===== src/rtl/pswd_writer_pkg.sv =====
// Shared definitions for the password writer and the password checker.
//   - pswd_state_t : writer FSM states
//   - PSWD_DIGITS / DIG_W / PSWD_W : password geometry (six 4-bit digits)
//   - PSWD_ADDR_W / ID_W : password RAM address and player ID widths
//   - pswd_addr()  : player ID -> password RAM address
package pswd_writer_pkg;

  localparam int PSWD_DIGITS = 6;
  localparam int DIG_W       = 4;
  localparam int PSWD_W      = 24;
  localparam int PSWD_ADDR_W = 5;
  localparam int ID_W        = 3;
  localparam int DIG_CNT_W   = 3;

  typedef enum logic [3:0] {
    IDLE,
    NEW_DIG,
    CONF_DIG,
    COMPARE,
    WRITE,
    WAIT,
    DONE,
    FAIL,
    LOCKED
  } pswd_state_t;

  // Each player owns one RAM word; the upper address bits are reserved.
  function automatic logic [PSWD_ADDR_W-1:0] pswd_addr(input logic [ID_W-1:0] id);
    return {{(PSWD_ADDR_W-ID_W){1'b0}}, id};
  endfunction

endpackage


===== src/rtl/pswd_writer_digit_collector.sv =====
// pswd_digit_collector: captures six keypad digits into a 24-bit value,
// first digit ending up in the top nibble.
//   clk, rst : clock, synchronous active-high reset
//   start    : level; holds the collector empty (counter and value cleared)
//   digit    : 4-bit keypad digit
//   strobe   : one-cycle digit strobe
//   value    : collected value, including the digit being strobed this cycle
//   full     : one-cycle pulse on the strobe that delivers the sixth digit
// The collector empties itself after a full pulse so the next entry starts
// from a clean counter without an explicit start.
module pswd_digit_collector
  import pswd_writer_pkg::*;
(
  input  logic              clk,
  input  logic              rst,
  input  logic              start,
  input  logic [DIG_W-1:0]  digit,
  input  logic              strobe,
  output logic [PSWD_W-1:0] value,
  output logic              full
);

  localparam logic [DIG_CNT_W-1:0] LAST_DIG = DIG_CNT_W'(PSWD_DIGITS - 1);

  logic [PSWD_W-1:0]    shreg;
  logic [DIG_CNT_W-1:0] cnt;

  // Presenting the shifted value combinationally lets the owner capture the
  // complete password on the same edge as the sixth strobe.
  assign value = strobe ? {shreg[PSWD_W-DIG_W-1:0], digit} : shreg;
  assign full  = strobe && !start && (cnt == LAST_DIG);

  always_ff @(posedge clk) begin
    if (rst || start || full) begin
      shreg <= '0;
      cnt   <= '0;
    end else if (strobe) begin
      shreg <= value;
      cnt   <= cnt + 1'b1;
    end
  end

endmodule


===== src/rtl/pswd_writer.sv =====
// pswd_writer: lets a logged-in (non-guest) player change their password.
// Six new digits are collected (optionally followed by six confirm digits
// that must match), then the password is written to the player's RAM word.
//
// Build option: define PSWD_CONFIRM_EN to enable the confirm entry, the
// compare step, mismatch counting and lockout. Without it, the write follows
// the sixth new digit directly and Change_fail / Change_locked read 0.
//
// Ports:
//   clk, rst           : clock, synchronous active-high reset
//   PlayerPswd         : current keypad digit
//   Pswd_enter         : one-cycle digit strobe
//   Change_req         : one-cycle change request
//   Loggedin, isGuest  : session level and guest flag
//   Internal_PlayerID  : logged-in player's ID (latched at request)
//   PswdRAM_addr/wdata/we : password RAM write port
//   Change_busy        : high whenever not IDLE
//   Change_done/fail   : one-cycle result pulses
//   Change_locked      : lockout level
module pswd_writer
  import pswd_writer_pkg::*;
#(
  parameter int RAM_WAIT     = 2,
  parameter int MAX_MISMATCH = 3
) (
  input  logic                   clk,
  input  logic                   rst,
  input  logic [DIG_W-1:0]       PlayerPswd,
  input  logic                   Pswd_enter,
  input  logic                   Change_req,
  input  logic                   Loggedin,
  input  logic                   isGuest,
  input  logic [ID_W-1:0]        Internal_PlayerID,
  output logic [PSWD_ADDR_W-1:0] PswdRAM_addr,
  output logic [PSWD_W-1:0]      PswdRAM_wdata,
  output logic                   PswdRAM_we,
  output logic                   Change_busy,
  output logic                   Change_done,
  output logic                   Change_fail,
  output logic                   Change_locked
);

  localparam logic [2:0] WAIT_LAST = 3'(RAM_WAIT - 1);

  pswd_state_t       state;
  logic [ID_W-1:0]   id_q;
  logic [PSWD_W-1:0] new_reg;
  logic [2:0]        wait_cnt;

  logic              in_entry;
  logic              col_start;
  logic              col_strobe;
  logic              col_full;
  logic [PSWD_W-1:0] col_value;

`ifdef PSWD_CONFIRM_EN
  localparam logic [1:0] MM_LIMIT = 2'(MAX_MISMATCH);
  logic [PSWD_W-1:0] conf_reg;
  logic [1:0]        mm_cnt;
  logic [1:0]        mm_inc;
  assign mm_inc = (mm_cnt == 2'd3) ? 2'd3 : mm_cnt + 2'd1;
`else
  assign Change_fail   = 1'b0;
  assign Change_locked = 1'b0;
`endif

  // The collector is held empty outside the digit states, so an abort or a
  // fresh request always starts from digit one. Gating the strobe with
  // Loggedin drops a digit that coincides with an abort.
  assign in_entry   = (state == NEW_DIG) || (state == CONF_DIG);
  assign col_start  = !in_entry;
  assign col_strobe = in_entry && Pswd_enter && Loggedin;

  pswd_digit_collector u_col (
    .clk    (clk),
    .rst    (rst),
    .start  (col_start),
    .digit  (PlayerPswd),
    .strobe (col_strobe),
    .value  (col_value),
    .full   (col_full)
  );

  // new_reg only changes in NEW_DIG, so the write data is stable from
  // WRITE through DONE.
  assign PswdRAM_addr  = pswd_addr(id_q);
  assign PswdRAM_wdata = new_reg;

  always_ff @(posedge clk) begin
    if (rst) begin
      state       <= IDLE;
      id_q        <= '0;
      new_reg     <= '0;
      wait_cnt    <= '0;
      PswdRAM_we  <= 1'b0;
      Change_busy <= 1'b0;
      Change_done <= 1'b0;
`ifdef PSWD_CONFIRM_EN
      conf_reg      <= '0;
      mm_cnt        <= '0;
      Change_fail   <= 1'b0;
      Change_locked <= 1'b0;
`endif
    end else begin
      PswdRAM_we  <= 1'b0;
      Change_done <= 1'b0;
`ifdef PSWD_CONFIRM_EN
      Change_fail <= 1'b0;
`endif
      case (state)
        IDLE: begin
          if (Change_req && Loggedin && !isGuest && !Change_locked) begin
            state       <= NEW_DIG;
            Change_busy <= 1'b1;
            id_q        <= Internal_PlayerID;
          end
        end

        NEW_DIG: begin
          if (!Loggedin) begin
            state       <= IDLE;
            Change_busy <= 1'b0;
          end else if (col_full) begin
            new_reg <= col_value;
`ifdef PSWD_CONFIRM_EN
            state   <= CONF_DIG;
`else
            state      <= WRITE;
            PswdRAM_we <= 1'b1;
`endif
          end
        end

`ifdef PSWD_CONFIRM_EN
        CONF_DIG: begin
          if (!Loggedin) begin
            state       <= IDLE;
            Change_busy <= 1'b0;
          end else if (col_full) begin
            conf_reg <= col_value;
            state    <= COMPARE;
          end
        end

        COMPARE: begin
          if (!Loggedin) begin
            state       <= IDLE;
            Change_busy <= 1'b0;
          end else if (new_reg == conf_reg) begin
            state      <= WRITE;
            PswdRAM_we <= 1'b1;
          end else begin
            state       <= FAIL;
            Change_fail <= 1'b1;
          end
        end

        FAIL: begin
          mm_cnt <= mm_inc;
          if (mm_inc == MM_LIMIT) begin
            state         <= LOCKED;
            Change_locked <= 1'b1;
          end else begin
            state       <= IDLE;
            Change_busy <= 1'b0;
          end
        end

        LOCKED: begin
          if (!Loggedin) begin
            state         <= IDLE;
            mm_cnt        <= '0;
            Change_locked <= 1'b0;
            Change_busy   <= 1'b0;
          end
        end
`endif

        // From here on the write completes even if the session ends.
        WRITE: begin
          state    <= WAIT;
          wait_cnt <= '0;
`ifdef PSWD_CONFIRM_EN
          mm_cnt   <= '0;
`endif
        end

        WAIT: begin
          if (wait_cnt == WAIT_LAST) begin
            state       <= DONE;
            Change_done <= 1'b1;
          end else begin
            wait_cnt <= wait_cnt + 3'd1;
          end
        end

        DONE: begin
          state       <= IDLE;
          Change_busy <= 1'b0;
        end

        default: begin
          state       <= IDLE;
          Change_busy <= 1'b0;
        end
      endcase
    end
  end

endmodule


===== config.mk =====
export PLATFORM = asap7
export DESIGN_NAME = pswd_writer
export DESIGN_NICKNAME = d
export VERILOG_FILES = /design/src/rtl/pswd_writer_pkg.sv /design/src/rtl/pswd_writer_digit_collector.sv /design/src/rtl/pswd_writer.sv
export SDC_FILE = /design/constraint.sdc
export NUM_CORES = 1
export LEC_CHECK = 0
export BUFFER_PORTS_ARGS = -buffer_cell BUFx2_ASAP7_75t_R
export CORE_MARGIN = 1
export CORE_UTILIZATION = 38
export CORNER = BC
export CTS_CLUSTER_SIZE = 12
export DETAILED_ROUTE_END_ITERATION = 7
export MAX_ROUTING_LAYER = M5
export PLACE_DENSITY_LB_ADDON = 0.1
export SYNTH_ARGS = -nofsm -noshare
export SYNTH_HDL_FRONTEND = slang
export SYNTH_SLANG_ARGS = --single-unit

===== constraint.sdc =====
# times in ps, capacitances in fF
create_clock -name clk -period 305 [get_ports clk]
set_clock_uncertainty 5 [all_clocks]
set_input_delay 15.25 -clock clk [delete_from_list [all_inputs] [get_ports clk]]
set_output_delay 15.25 -clock clk [all_outputs]
set_load 1 [all_outputs]

==> impl_metrics.json <==
{
  "status": "finished, final reports clean",
  "setup_viol": 0,
  "synth-xor-area-share_pct": 1.71,
  "firstDrtPassIters": 4,
  "postSynth.asyncResetShare_pct": 0,
  "topRoutingLayerUsed": "M5",
  "critPathMaxFanout": 30,
  "hold_depth": 3,
  "fin_setup_tns_ps": 0,
  "ys_top_cells_by_area": "DFFHQNx1 (45%), OA211x2 (8.8%), OAI21x1 (6.7%), NAND2x1 (5.9%), INVx1 (5.6%)",
  "synth_cell_types": 25,
  "irDropWorstVdd_mv": 4.64,
  "initialDrtViolationCount": 66,
  "yosys.area_share.simple_pct": 22.0,
  "cts_setup_buffers": 0,
  "worstSkewPairLatency_ps": 45,
  "leakage_nw": 28.6,
  "die_w_um": 12.0,
  "dr_wl_m3_um": 290,
  "netlist_area_um2": 38.3,
  "ys_ff_latch": 59,
  "synth_comb_area_leader": "simple AND/OR/NAND/NOR gates",
  "cts_buffers": 9,
  "synth_top_flop_cell": "DFFHQNx1",
  "wl_per_cell_um": 1.60,
  "clockBufferDepth": 2,
  "ant_nets": 0,
  "crit_family": "simple AND/OR/NAND/NOR gates",
  "cp.required_ps": 332,
  "globalplace.congestion": 0.542,
  "path_clk_slew_ps": 22,
  "drt_wl_total_um": 680,
  "setup.worst_path.start_class": "register",
  "num-nets-final": 360,
  "die-area_um2": 145,
  "place_hpwl_um": 454,
  "grt_max_degree": 40,
  "cts-root-buf": "BUFx2",
  "cp_slowest_cell": "DFFHQNx1",
  "crit_path_cell_trace": "XNOR2x1 -> OR5x1 -> BUFx3 -> OR4x1 -> OAI21x1",
  "syn_inst": 298,
  "min_path_type": "in2reg",
  "drcViolationCount": 0,
  "hold_start": "Loggedin",
  "yosysMostFrequentCell": "DFFHQNx1",
  "slowest_delay_ps": 57,
  "synth_top_area_cell": "DFFHQNx1",
  "grt_overflow_total": 0,
  "viasPerCell": 6.09,
  "yosys_warnings": 1,
  "max_freq_mhz": 4500,
  "holdPathEnd": "state[0]",
  "core_um2": 97.1,
  "syn_to_final_growth_pct": 16.9,
  "track_usage_pct": 7.80,
  "r2r_cells": 5,
  "tightest_slew_ps": 106,
  "grt_pass1_vias": 2496,
  "synthAdderAreaFrac_pct": 0,
  "ys_top_cells_by_count": "DFFHQNx1 (59), INVx1 (49), OA211x2 (29)",
  "vias": 2581,
  "syn_avg_cell_area_um2": 0.129,
  "yosysSeqAreaShare_pct": 44.9,
  "slew_violations": 0,
  "wl_m4_um": 29,
  "initial_core_util_pct": 39.5,
  "finalCoreUtilization_pct": 46.1,
  "reg2reg_from": "state[1]",
  "r2r-end": "PswdRAM_wdata[21]",
  "cts_tree": "done",
  "relSlewSlack_pct": 67.0,
  "r2r_setup_slack_ps": 83,
  "cts.sinks": 59,
  "synth_top_area_share_pct": 44.9,
  "place_ws_ps": 80.9,
  "io_pins": 47,
  "cellPowerDensity_nw_per_um2": 12800,
  "cp-end-kind": "register",
  "hold_viol": 0,
  "rows": 36,
  "finalCritPeriodShare_pct": 72.8,
  "fin_crit_ps": 222,
  "cp_num_buf_inv": 1,
  "setup_ws_ps": 83.0,
  "layout-drive-gt1-share_pct": 38.6,
  "whs_ps": 2.00,
  "final_cells": 424,
  "antenna_cells": 0,
  "cts.htree.levels": 3,
  "synth_compound_area_share_pct": 19.8,
  "arrival_ps": 249,
  "drv_cap": 0,
  "placed_cells": 392,
  "worstSetupPathType": "reg2reg",
  "io_buffers": 42,
  "drt-m2-wl_um": 329,
  "grt_pass1_wl_um": 1140,
  "rsz0062_at_grt": "false",
  "die_height_um": 12.0
}
## power breakdown
part	switching, mW	leakage, nW	total [mW]	internal, mW
logic	0.0170	17.4	0.0306	0.0135
clock network	0.110	1.49	0.248	0.138
registers	0.00146	9.73	0.293	0.291
## flip-flops by register name (all words and copies together) (netlist names)
signal and flops:
Change_busy 1, Change_done 1, PswdRAM_wdata 24, PswdRAM_we 1, id_q 3, state 3, u_col.cnt 3, u_col.shreg 20
wait_cnt 3
## repair_timing
action,in CTS,in global routing
endpoints found under the setup margin,0,0
hold buffers,16,0
hold endpoints to repair,8,0
resized for setup,0,0
## tightest hold or removal path: stages
cell and delay (ps):
BUFx2 15, AND3x1 13, OA211x2 21
## cells by family after synthesis
group	after synthesis
AND/OR/NAND/NOR	92
buffers and inverters	77
AO/OA/AOI/OAI	65
flip-flops	59
XOR/XNOR	4
other	1
## cell usage in the layout (no fill, tap or decap), drive strengths merged
cell type / netlist / final
BUF: 28 / 77
DFFHQN: 59 / 59
INV: 49 / 51
OA211: 29 / 29
NAND2: 26 / 26
OAI21: 22 / 22
OR4: 19 / 19
OR2: 16 / 16
OR3: 13 / 13
AND3: 8 / 8
AOI21: 6 / 6
OA21: 6 / 6
TIELO: 1 / 4
AND4: 3 / 3
AND2: 3 / 3
NOR2: 2 / 2
XOR2: 2 / 2
XNOR2: 2 / 2
OR5: 1 / 1
AOI211: 1 / 1
OAI22: 1 / 1
AND5: 1 / 1
## per-stage QoR
step	instance area, um2	power, mW
final	44.8	0.571
after global placement	41.8	0.331
after CTS	44.8	0.575
after global routing	44.8	0.588
after detailed placement	41.8	0.331
after floorplan	38.4	0.326
## area by class of cell
type | instances | area [um2]
Inverter | 49 | 2.14
Tap cell | 72 | 2.10
Clock buffer | 14 | 1.71
Fill cell | 538 | 52.3
Multi-Input combinational cell | 161 | 16.7
Sequential cell | 59 | 17.2
Tie cell | 4 | 0.175
Timing Repair Buffer | 63 | 4.67
Clock inverter | 2 | 0.146
## how the worst max path moves through the flow
stage                        start                end  slack, ps  cells after the start
after detailed placement  state[1]  PswdRAM_wdata[23]         81                      5
after CTS                 state[2]  PswdRAM_wdata[23]         83                      5
after global placement    state[1]  PswdRAM_wdata[20]         84                      5
after global routing      state[2]  PswdRAM_wdata[23]         74                      5
final                     state[1]  PswdRAM_wdata[21]         83                      5
after floorplan           state[0]  PswdRAM_wdata[19]        109                      5
## per-layer routing
metal / GRT usage (%) / vias up
M6: - / 0
M7: - / -
M1: - / 1079
M3: 10.2 / 96
M4: 1.71 / 36
M5: 2.75 / 0
M2: 15.0 / 1370
No activity file was read; power rests on OpenSTA's default activity.
